--- src/rtl/ir_pkg.sv ---
// Shared types and defaults for the IR carrier path (sequencer and carrier generator).
package ir_pkg;

    localparam int IR_WIDTH = 8;

    typedef enum logic [1:0] {
        IDLE  = 2'd0,
        RUN   = 2'd1,
        DRAIN = 2'd2
    } ir_state_t;

endpackage

--- src/rtl/ir_shadow_reg.sv ---
// Double-buffered period/duty: shadow capture, pending flag and the apply mux
// that moves new settings into the active registers only at an apply point.
module ir_shadow_reg
    import ir_pkg::*;
#(
    parameter int WIDTH = IR_WIDTH
) (
    input  logic             clk,
    input  logic             rst,
    input  logic             update,
    input  logic             apply,
    input  logic [WIDTH-1:0] period,
    input  logic [WIDTH-1:0] duty,
    output logic [WIDTH-1:0] active_period,
    output logic [WIDTH-1:0] next_period,
    output logic [WIDTH-1:0] next_duty
);

    logic [WIDTH-1:0] active_duty;
    logic [WIDTH-1:0] shadow_period;
    logic [WIDTH-1:0] shadow_duty;
    logic             pending;

    // A strobe on the apply cycle itself bypasses the shadow so it lands one period earlier.
    always_comb begin
        // NOTE: defaults first so every path assigns both outputs and no latch is inferred.
        next_period = active_period;
        next_duty   = active_duty;
        if (apply) begin
            if (update) begin
                next_period = period;
                next_duty   = duty;
            end else if (pending) begin
                next_period = shadow_period;
                next_duty   = shadow_duty;
            end
        end
    end

    always_ff @(posedge clk) begin
        if (rst) begin
            active_period <= '0;
            active_duty   <= '0;
            shadow_period <= '0;
            shadow_duty   <= '0;
            pending       <= 1'b0;
        end else begin
            // NOTE: non-blocking assignments so all registers update from pre-edge values.
            active_period <= next_period;
            active_duty   <= next_duty;
            if (update) begin
                shadow_period <= period;
                shadow_duty   <= duty;
            end
            if (apply) begin
                pending <= 1'b0;
            end else if (update) begin
                pending <= 1'b1;
            end
        end
    end

endmodule

--- src/rtl/ir_carrier_pwm.sv ---
// Glitch-free PWM carrier: period/duty change only on period boundaries, with an
// optional drain phase that lets the current period finish after enable drops.
module ir_carrier_pwm
    import ir_pkg::*;
#(
    parameter int WIDTH         = IR_WIDTH,
    parameter bit FINISH_PERIOD = 1'b1
) (
    input  logic             clock_in,
    input  logic             reset_in,
    input  logic             enable_in,
    input  logic [WIDTH-1:0] period_in,
    input  logic [WIDTH-1:0] duty_in,
    input  logic             update_in,
    output logic             pwm_out,
    output logic             period_end_out,
    output logic             busy_out
);

    ir_state_t        state;
    ir_state_t        state_next;
    logic [WIDTH-1:0] count;
    logic [WIDTH-1:0] count_next;
    logic [WIDTH-1:0] active_period;
    logic [WIDTH-1:0] next_period;
    logic [WIDTH-1:0] next_duty;
    logic             boundary;
    logic             apply;
    logic             pwm_next;
    logic             period_end_next;

    assign boundary = (state != IDLE) && (count == active_period);
    assign apply    = (state == IDLE) || boundary;
    assign busy_out = (state != IDLE);

    ir_shadow_reg #(.WIDTH(WIDTH)) u_shadow (
        .clk           (clock_in),
        .rst           (reset_in),
        .update        (update_in),
        .apply         (apply),
        .period        (period_in),
        .duty          (duty_in),
        .active_period (active_period),
        .next_period   (next_period),
        .next_duty     (next_duty)
    );

    always_ff @(posedge clock_in) begin
        if (reset_in) begin
            state          <= IDLE;
            count          <= '0;
            pwm_out        <= 1'b0;
            period_end_out <= 1'b0;
        end else begin
            state          <= state_next;
            count          <= count_next;
            pwm_out        <= pwm_next;
            period_end_out <= period_end_next;
        end
    end

    // RUN and DRAIN share transitions; DRAIN only records that enable has dropped.
    always_comb begin
        state_next = state;
        case (state)
            IDLE:       state_next = enable_in ? RUN : IDLE;
            RUN, DRAIN: begin
                if (enable_in) begin
                    state_next = RUN;
                end else if (!FINISH_PERIOD || boundary) begin
                    state_next = IDLE;
                end else begin
                    state_next = DRAIN;
                end
            end
            default:    state_next = IDLE;
        endcase
    end

    // Outputs are registered from the post-edge counter and settings, so pwm_out
    // always reflects the period position it is labelled with.
    always_comb begin
        count_next      = '0;
        pwm_next        = 1'b0;
        period_end_next = 1'b0;
        if (state_next != IDLE) begin
            count_next      = apply ? '0 : count + WIDTH'(1);
            pwm_next        = (count_next < next_duty);
            period_end_next = (count_next == next_period);
        end
    end

endmodule

--- config.mk ---
export PLATFORM = ihp-sg13g2
export DESIGN_NAME = ir_carrier_pwm
export DESIGN_NICKNAME = d
export VERILOG_FILES = /design/src/rtl/ir_pkg.sv /design/src/rtl/ir_shadow_reg.sv /design/src/rtl/ir_carrier_pwm.sv
export SDC_FILE = /design/constraint.sdc
export NUM_CORES = 1
export LEC_CHECK = 0
export BUFFER_PORTS_ARGS = -buffer_cell sg13g2_buf_2
export CAP_MARGIN = 20
export CORE_MARGIN = 20
export CORE_UTILIZATION = 45
export DETAILED_ROUTE_END_ITERATION = 10
export GPL_TIMING_DRIVEN = 1
export PLACE_DENSITY = 0.64
export SLEW_MARGIN = 10
export SYNTH_ARGS = -nofsm -noshare
export SYNTH_HDL_FRONTEND = slang
export SYNTH_SLANG_ARGS = --single-unit
--- constraint.sdc ---
create_clock -name clock_in -period 1.7 [get_ports clock_in]
set_clock_uncertainty 0.15 [all_clocks]
set_input_delay 0.51 -clock clock_in [delete_from_list [all_inputs] [get_ports clock_in]]
set_output_delay 0.51 -clock clock_in [all_outputs]
set_load 0.02 [all_outputs]
# Word level (Yosys, flattened, before mapping)
# Cells that the tools add are included.
classes:
  n_addsub: 1
  multipliers: 0
  div_mod_pow: 0
  order_cmp: 1
  eq_ne: 4
  shift: 0
  muxes: 11
  n_bitwise: 1
  reduce_logical: 8
op_table:
  columns: ["cell", "n"]
  rows:
  - ["$mux W8", 7]
  - ["$eq A8 B8 Y1", 2]
  - ["$add A8 B1 Y8 const B", 1]
  - ["$lt A8 B8 Y1", 1]
  - ["$reduce_or A2 Y1", 3]
  - ["$mux W2", 2]
  - ["$pmux W2 S2", 1]
  - ["$reduce_bool A2 Y1", 2]
  - ["$eq A2 B1 Y1 const B", 1]
  - ["$eq A2 B2 Y1 const B", 1]
  - ["$logic_not A2 Y1", 1]
  - ["$logic_and A1 B1 Y1", 1]
  - ["$logic_or A1 B1 Y1", 1]
  - ["$mux W1", 1]
  - ["$not A1 Y1", 1]
word_totals:
  register_bits: 45
  latchBits: 0
  mem_bits_rw: 0
  rom_bits: 0
  input_bits: 20
  word_cells: 35
  mem_count: 0

# Depth between registers and ports, before layout
# Gate-level depths: netlist of the first run.
logic_depth:
  word_depth: 8
  depth_mapped: 11

# Hierarchy
# From an unflattened synthesis of the first run, not the netlist that was laid out.
hier_totals:
  cells_unflattened: 350
  hier_area_um2: 5367.0
modules_own_cells:
  columns: ["mod", "n_inst", "cells_each", "area_per_inst_um2", "seq_area_each_um2"]
  rows:
  - ["ir_shadow_reg", 1, 216, 3456.4, 1616.6]
  - ["ir_carrier_pwm", 1, 134, 1910.6, 587.9]

# Worst setup path after synthesis of the first run
# Ideal clock, no wire load.
synth_timing:
  path_type: "in2reg"
  from: "in update_in"
  to: "reg period_end_out"
  setup_ns: 0.120
  t_arrival_ns: 1.382
  t_required_ns: 1.430
  setup_slack_ns: 0.048
  cell_stages: 8
  n_path_buf: 1
  cell_sequence: "buf_1 > mux2_1 > nand2_1 > nand3_1 > nor3_2 > o21ai_1 > a221oi_1 > and4_1"
synth_via:
  elab_chain_len: 3
synth_rtl:
  columns: ["element", "line_no", "text"]
  rows:
  - ["start: declaration", "ir_carrier_pwm.sv:14", "input logic update_in,"]
  - ["$mux W8", "ir_shadow_reg.sv:30", "if (update) begin"]
  - ["$mux W8", "ir_shadow_reg.sv:29", "if (apply) begin"]
  - ["$eq A8 B8 Y1", "ir_carrier_pwm.sv:89", "period_end_next = (count_next == next_period);"]
  - ["end signal: assignment", "ir_carrier_pwm.sv:58", "period_end_out <= period_end_next;"]
  - ["end: declaration", "ir_carrier_pwm.sv:16", "output logic period_end_out,"]
# No other way between the ends.
# A chain may end at the register's enable or synchronous reset.

# Final worst setup path of the first run
layout_timing:
  from: "reg u_shadow.active_period[7]"
  to: "reg period_end_out"
layout_via:
  elab_chain_len: 8
  word_cells_on_any_way: 14
layout_rtl:
  columns: ["element", "line_no", "text"]
  rows:
  - ["start: declaration", "ir_shadow_reg.sv:14", "output logic [WIDTH-1:0] active_period,"]
  - ["start signal: assignment", "ir_shadow_reg.sv:49", "active_period <= next_period;"]
  - ["$eq A8 B8 Y1", "ir_carrier_pwm.sv:32", "assign boundary = (state != IDLE) && (count == active_period);"]
  - ["$logic_and A1 B1 Y1", "ir_carrier_pwm.sv:32", null]
  - ["$mux W2", "ir_carrier_pwm.sv:70", "end else if (!FINISH_PERIOD || boundary) begin"]
  - ["$mux W2", "ir_carrier_pwm.sv:68", "if (enable_in) begin"]
  - ["$pmux W2 S2", "ir_carrier_pwm.sv:65", "case (state)"]
  - ["$reduce_bool A2 Y1", "ir_carrier_pwm.sv:86", "if (state_next != IDLE) begin"]
  - ["$not A1 Y1 (no line)", null, null]
  - ["$reduce_or A2 Y1 (no line)", null, null]
# Several ways; a longest one is shown, not always the timed one.

==> results of run 1 <==
worst max-delay path by stage:
stage	to	slack, ps	depth (start not counted)
6_report	period_end_out	50	9
5_1_grt	period_end_out	-30	9
4_1_cts	period_end_out	10	7
3_5_place_dp	period_end_out	1	8
3_3_place_gp	period_end_out	3	8
2_1_floorplan	period_end_out	50	8
repair_timing:
item	in CTS	in global routing
hold buffers	0	0
setup buffers	0	6
resized for setup	0	9
setup endpoints to repair	0	6
hold endpoints to repair	0	0
layer usage:
metal   part of all wire (%)  GRT usage (%)  vias up
Metal5                  0.15              0        -
Metal1                     -              -     1238
Metal2                    52          16.16     1016
Metal3                    45          10.62       57
Metal4                   2.5              0        2
metrics by stage:
| stage | TNS (ps) | setup slack, ps | total power, mW |
|---|---|---|---|
| finish | 0 | 49.85 | 2.339 |
| floorplan | 0 | 47.78 | 1.802 |
| global route | -39.23 | -32.01 | 2.436 |
| detailed placement | 0 | 1.498 | 1.903 |
| global placement | 0 | 3.120 | 1.900 |
| CTS | 0 | 9.891 | 2.339 |
state kept, by name, indices dropped and copies added, names as in the netlist:
register                cells
state                       2
u_shadow.shadow_period      8
count                       8
pwm_out                     1
u_shadow.pending            1
u_shadow.active_duty        8
period_end_out              1
u_shadow.shadow_duty        8
u_shadow.active_period      8
power by group through the flow:
stage	clock, mW	sequential [mW]	combinational [mW]
finish	0.437	1.54	0.362
global route	0.491	1.54	0.403
CTS	0.453	1.54	0.348
detailed placement	0	1.56	0.346
global placement	0	1.56	0.343
floorplan	0	1.55	0.250
cell type report:
type | instances | area (sq um)
multi-input combinational | 226 | 2279
clock buffer | 9 | 130.6
inverter | 9 | 48.99
clock inverter | 3 | 16.33
sequential | 45 | 2210
tie | 45 | 326.6
fill | 568 | 4442
timing repair buffer | 77 | 642.3
critical path: stages (launching register included):
cell and delay (ps):
dfrbpq_1 230, xor2_1 160, nor4_2 80, a21oi_2 170, buf_1 120, buf_1 90
nor2_1 40, a221oi_1 190, mux2_1 160, and4_1 160
cells by family (layout without fill, tap and decap cells):
group / after synthesis / count (layout) / synth area share (%)
XOR/XNOR: 15 / 15 / 4.563
multiplexers: 15 / 15 / 5.704
buffers and inverters: 24 / 98 / 6.008
flip-flops: 45 / 45 / 46.20
AO/OA/AOI/OAI: 59 / 59 / 12.39
AND/OR/NAND/NOR: 137 / 137 / 24.98
other: 1 / 45 / 0.1521
cells in the final DEF, fill, tap and decap left out, types with 4 or more instances in the layout:
cell type / instances
buf_4: 9
and2_1: 4
buf_1: 47
a221oi_1: 6
xor2_1: 12
nor2b_1: 17
nand2_1: 27
a21oi_1: 18
o21ai_1: 27
dfrbpq_1: 42
inv_1: 12
nand3_1: 7
mux2_1: 15
nor3_1: 15
nand2b_1: 6
tiehi: 45
nor2_1: 41
buf_2: 28
==> out/qor.yml, run 1 <==
clock_sinks: 45
root_buffer: "buf_4"
grt_usage_pct: 6.534
drv_fanout: 0
clkPwrFrac_pct: 18.7
synth_seq_cells: 45
drc_errors: 0
avgSynthCellArea_sq_um: 16.12
hold_viol: 0
hold_ws_ps: 129.2
wire_per_inst_microns: 22.14
reg2reg_slack_ps: 50
ys_seq_area_share_pct: 46.20
hp-class: "reg -> reg"
ys_warn_count: 1
well_tap_count: 0
arrival_ps: 1610
slew_violations: 0
dr_wl_metal3_microns: 4113
ios: 23
detailroute.wirelength.metal4_microns: 228
critPathMaxFanout: 5
dr.pass1.iters: 4
wl_microns: 9165
swShare_pct: 19.80
timing.fmax_mhz: 606.0
fp.dieW_microns: 143.0
holdPathStages: 1
yosysMostFrequentCell: "dfrbpq_1"
rsz0062_at_grt: "true"
cp-end-kind: "flip-flop"
clk_latency_ps: 230
via_per_inst: 5.587
worstHoldStart: "count[0]"
place_inst: 396
design_area_sq_um: 5654
cp-startpoint: "u_shadow.active_period[7]"
finalNonFillerCells: 414
dpl.hpwl_microns: 7259
power_density_nw_per_um2: 413.7
cts_tree: "done"
reg2reg_to: "period_end_out"
dieArea_sq_um: 20440
worstSetupPathType: "reg -> reg"
r2r-start: "u_shadow.active_period[7]"
yosys.area.top_type: "dfrbpq_1"
max_slew_margin_pct: 88.69
finalCritPeriodShare_pct: 97.07
post_synth_instance_area_sq_um: 4772
tightest_slew_ps: 283.5
grt_pass1_vias: 2373
setup_viol: 0
grt_max_degree: 9
grt_pass1_wl_microns: 14640
core_area_sq_um: 10100
intPower_mw: 1.875
synth_top_area_share_pct: 46.20
seqPwrFrac_pct: 65.8
start_util_pct: 47.27
maxCapViolCount: 0
hold_end: "count[0]"
syn2layout_area_growth_pct: 18.48
final_layout_size_suffix_gt1_share_pct: 12.56
reg2reg_depth: 9
place_congestion: 0.4915
layout_min_cycle_time_ps: 1650
wl_metal2_microns: 4809
place_area_sq_um: 5431
die_y_microns: 143.0
h-tree-depth: 3
cp.required_ps: 1660
start_kind: "flip-flop"
diodes: 0
synth_area_leaders: "dfrbpq_1, nor2_1, mux2_1, o21ai_1, nand2_1"
comb_power_share_pct: 15.5
antenna_left: 0
cts_made_buffers: 9
final_util_pct: 56.00
leakagePower_nw: 299.4
grt_overflow: 0
io_buffers: 22
drt_iter0_drc: 102
power.switching_mw: 0.4632
ir_drop_v: 0.004011
clkTransAtPathRegs_ps: 40
grt_antenna_before_repair: 0
clock_path_buffers: 2
synth.distinct_cells: 36
rows: 26
synth_ff_type: "dfrbpq_1"
vias: 2313
status: "finished clean"
nNetsFinal: 433
ys_top_cells_by_count: "dfrbpq_1, nor2_1, nand2_1, o21ai_1, a21oi_1"
synthCells: 296
Power figures use the tool's default switching activity.
==> run 2: changes to the inputs <==
Settings changed: CORE_UTILIZATION 45 to 40, PLACE_DENSITY 0.64 to 0.57.
==> out/qor.yml, run 2 (same netlist as run 1, synthesis figures left out) <==
clkTransAtPathRegs_ps: 50
fp.dieW_microns: 149.2
grt_overflow: 0
hold_viol: 0
failed_checks: "negative setup slack"
cp-end-kind: "flip-flop"
core_area_sq_um: 11530
ios: 23
die_y_microns: 149.2
hp-class: "reg -> reg"
fin_ws_ps: -2.076
dr.pass1.iters: 4
grt_pass1_vias: 2405
nFillCells: 740
syn2layout_area_growth_pct: 20.38
final_common_cell: "buf_1"
antenna_left: 0
grt_util_metal4_pct: 0
h-tree-depth: 3
ir_drop_v: 0.004825
layout_min_cycle_time_ps: 1702
root_buffer: "buf_4"
drt_iter0_drc: 104
vias: 2340
leakagePower_nw: 375.5
wire_per_inst_microns: 22.15
dieArea_sq_um: 22270
io_buffers: 22
start_kind: "flip-flop"
metal3_usage_pct: 9.684
status: "finished with violations"
setup_viol: 1
critPathMaxFanout: 7
worstHoldStart: "u_shadow.shadow_duty[5]"
cts_made_buffers: 9
tightest_slew_ps: 312.9
grt_pass1_wl_microns: 14810
power_density_nw_per_um2: 409.5
clock_sinks: 45
place_congestion: 0.4833
maxCapViolCount: 0
via_per_inst: 5.519
timing.fmax_mhz: 587.5
wl_microns: 9393
regArea_sq_um: 2210
grt_usage_pct: 6.026
grt_max_degree: 9
clock_path_buffers: 2
final_layout_size_suffix_gt1_share_pct: 13.44
cp-startpoint: "count[3]"
drc_errors: 0
place_inst: 403
finalNonFillerCells: 424
nNetsFinal: 443
grt_most_used_layer: "Metal2"
diodes: 0
rows: 28
final_cell_mix: "buf_1, tiehi, dfrbpq_1, nor2_1, buf_2"
fin_setup_tns_ps: -2.076
metal2_usage_pct: 15.06
start_util_pct: 41.38
max_slew_margin_pct: 87.52
clk_latency_ps: 240
cts_hold_buf: 0
well_tap_count: 0
multi_input_area_sq_um: 2286
r2r-start: "count[3]"
drv_fanout: 0
grt_antenna_before_repair: 0
dpl.hpwl_microns: 7416
arrival_ps: 1680
cp.required_ps: 1680
rsz0062_at_grt: "true"
slew_violations: 0
worstSetupPathType: "reg -> reg"
finalCritPeriodShare_pct: 100.1
cts_tree: "done"
run 2: layout make-up:
| class | instances | area share, % |
|---|---|---|
| multi-input cells | 226 | 39.80 |
| flip-flops and latches | 45 | 38.47 |
| repair buffers | 87 | 12.63 |
| tie cells | 45 | 5.685 |
| clock buffers | 9 | 2.274 |
| inverters | 9 | 0.8528 |
| clock inverters | 3 | 0.2843 |
run 2: critical path, cell delays in order, from the launching register on:
cell	delay, ps
dfrbpq_2	210
xor2_1	120
nor4_2	240
a21o_2	230
buf_1	100
mux2_1	160
a221oi_1	170
o21ai_1	100
a21o_1	120
run 2: stage by stage:
stage	utilization, %	hold WS [ps]	setup slack, ps	total power [mW]	cell area, sq um
floorplan	-	126.2	47.78	1.802	5091
global placement	47.58	147.2	6.197	1.905	5487
detailed placement	47.58	146.6	-10.62	1.909	5487
CTS	49.29	158.5	13.52	2.362	5685
global route	49.81	179.3	-61.18	2.459	5744
finish	49.81	155.1	-2.076	2.352	5744
run 2: where the power goes:
group | switching (mW) | internal [mW]
registers | 0.0283 | 1.51
logic | 0.202 | 0.173
clock network | 0.239 | 0.200
total | 0.469 | 1.88
run 2: per-layer routing:
| metal | up-vias | wire length [microns] |
|---|---|---|
| Metal1 | 1261 | - |
| Metal3 | 27 | 4181 |
| Metal2 | 1052 | 5033 |
| Metal4 | 0 | 178 |
| Metal5 | - | 0 |
run 2: what timing repair did:
action / in CTS / in global routing
pin swaps: 6 / 6
setup buffers: 3 / 6
hold endpoints to repair: 0 / 0
gates cloned: 0 / 0
resized for setup: 6 / 4
setup endpoints to repair: 2 / 7
run 2: final timing paths:
path	endpoint	slack [ps]	depth (start not counted)
min	u_shadow.shadow_duty[5]	160	2
max reg2reg	pwm_out	-2	8
max	pwm_out	-2	8
min reg2reg	u_shadow.shadow_duty[5]	160	2
==> run 3: changes to the inputs <==
Settings changed: PLACE_DENSITY 0.57 to not set, SKIP_LAST_GASP set to 1.
==> out/qor.yml, run 3 (same netlist as run 1, synthesis figures left out) <==
status: "finished clean"
io_buffers: 22
cts_hold_buf: 0
diodes: 0
syn2layout_area_growth_pct: 20.19
grt_pass1_wl_microns: 14450
swShare_pct: 19.79
hold_viol: 0
die_y_microns: 149.2
cts_made_buffers: 9
place_inst: 394
max_slew_margin_pct: 90.37
clkPwrFrac_pct: 18.7
reg2reg_depth: 9
antenna_left: 0
arrival_ps: 1630
p_total_mw: 2.348
comb_power_share_pct: 15.8
place_area_sq_um: 5425
final_cell_mix: "buf_1, tiehi, dfrbpq_1, nor2_1, buf_2"
critPathMaxFanout: 8
wl_microns: 9123
grt_usage_pct: 5.789
intPower_mw: 1.883
finalNonFillerCells: 418
timing.fmax_mhz: 596.9
wire_per_inst_microns: 21.83
leakagePower_nw: 382.1
root_buffer: "buf_4"
rows: 28
fp.dieW_microns: 149.2
grt_overflow: 0
slew_violations: 0
grt_antenna_before_repair: 0
fin_setup_tns_ps: 0
fin_ws_ps: 24.54
hold_ws_ps: 151.1
nFillCells: 701
drt_iter0_drc: 133
well_tap_count: 0
nNetsFinal: 437
cp-startpoint: "count[2]"
start_util_pct: 41.38
rsz0062_at_grt: "true"
clock_sinks: 45
finalCritPeriodShare_pct: 98.56
dr.pass1.iters: 4
cts_tree: "done"
hp-class: "reg -> reg"
drc_errors: 0
power_density_nw_per_um2: 409.4
layout_min_cycle_time_ps: 1675
tightest_slew_ps: 241.4
clkTransAtPathRegs_ps: 50
power.switching_mw: 0.4646
dieArea_sq_um: 22270
vias: 2338
maxCapViolCount: 0
place_congestion: 0.4900
cp.required_ps: 1660
pre_cts_ws_ps: -45.42
start_kind: "flip-flop"
grt_pass1_vias: 2359
grt_max_degree: 9
holdPathStages: 1
ir_drop_v: 0.004438
r2r-start: "count[2]"
clock_path_buffers: 2
clk_latency_ps: 230
worstSetupPathType: "reg -> reg"
dpl.hpwl_microns: 7191
setup_viol: 0
design_area_sq_um: 5735
core_area_sq_um: 11530
worstHoldStart: "count[0]"
seqPwrFrac_pct: 65.5
final_common_cell: "buf_1"
final_layout_size_suffix_gt1_share_pct: 13.16
cp-end-kind: "flip-flop"
h-tree-depth: 3
drv_fanout: 0
ios: 23
via_per_inst: 5.593
final_util_pct: 49.73
run 3: cell types whose count changed in the layout (fill, tap and decap cells not counted), sizes merged:
cell | before | now
buf | 96 | 90
run 3: timing repair:
item | in CTS | in global routing
gates resized for setup | 0 | 10
setup buffers | 0 | 12
pin swaps | 2 | 9
endpoints found under the setup margin | 1 | 3
run 3: area by class of cell:
type,count,area (sq um),area share [%]
sequential,45,2206,38.47
timing repair buffer,81,729.4,12.72
multi-input combinational,226,2277,39.70
tie,45,326.6,5.694
inverter,9,48.99,0.8542
clock inverter,3,16.33,0.2847
clock buffer,9,130.6,2.278
run 3: final timing paths:
| kind | to | slack [ps] |
|---|---|---|
| max | period_end_out | 20 |
| min | count[0] | 150 |
| max reg2reg | period_end_out | 20 |
| min reg2reg | count[0] | 150 |
run 3: worst max-delay path, cell delays in order (launching register included):
cell	delay (ps)
dfrbpq_1	210
xor2_1	120
nor4_2	210
a21o_2	240
buf_1	100
mux2_1	100
o21ai_1	50
nor2b_2	90
a221oi_1	100
and4_1	180
run 3: power groups by stage:
stage / Sequential [mW] / Clock (mW) / Combinational, mW
after floorplan: 1.55 / 0 / 0.250
after global placement: 1.55 / 0 / 0.341
after detailed placement: 1.56 / 0 / 0.345
after CTS: 1.54 / 0.461 / 0.346
after global routing: 1.54 / 0.492 / 0.409
final: 1.54 / 0.439 / 0.372
run 3: per-layer routing:
layer | global-route usage, % | wire length [microns]
Metal2 | 14.85 | 4942
Metal4 | 0 | 295
Metal5 | 0 | 0
Metal3 | 9.012 | 3886
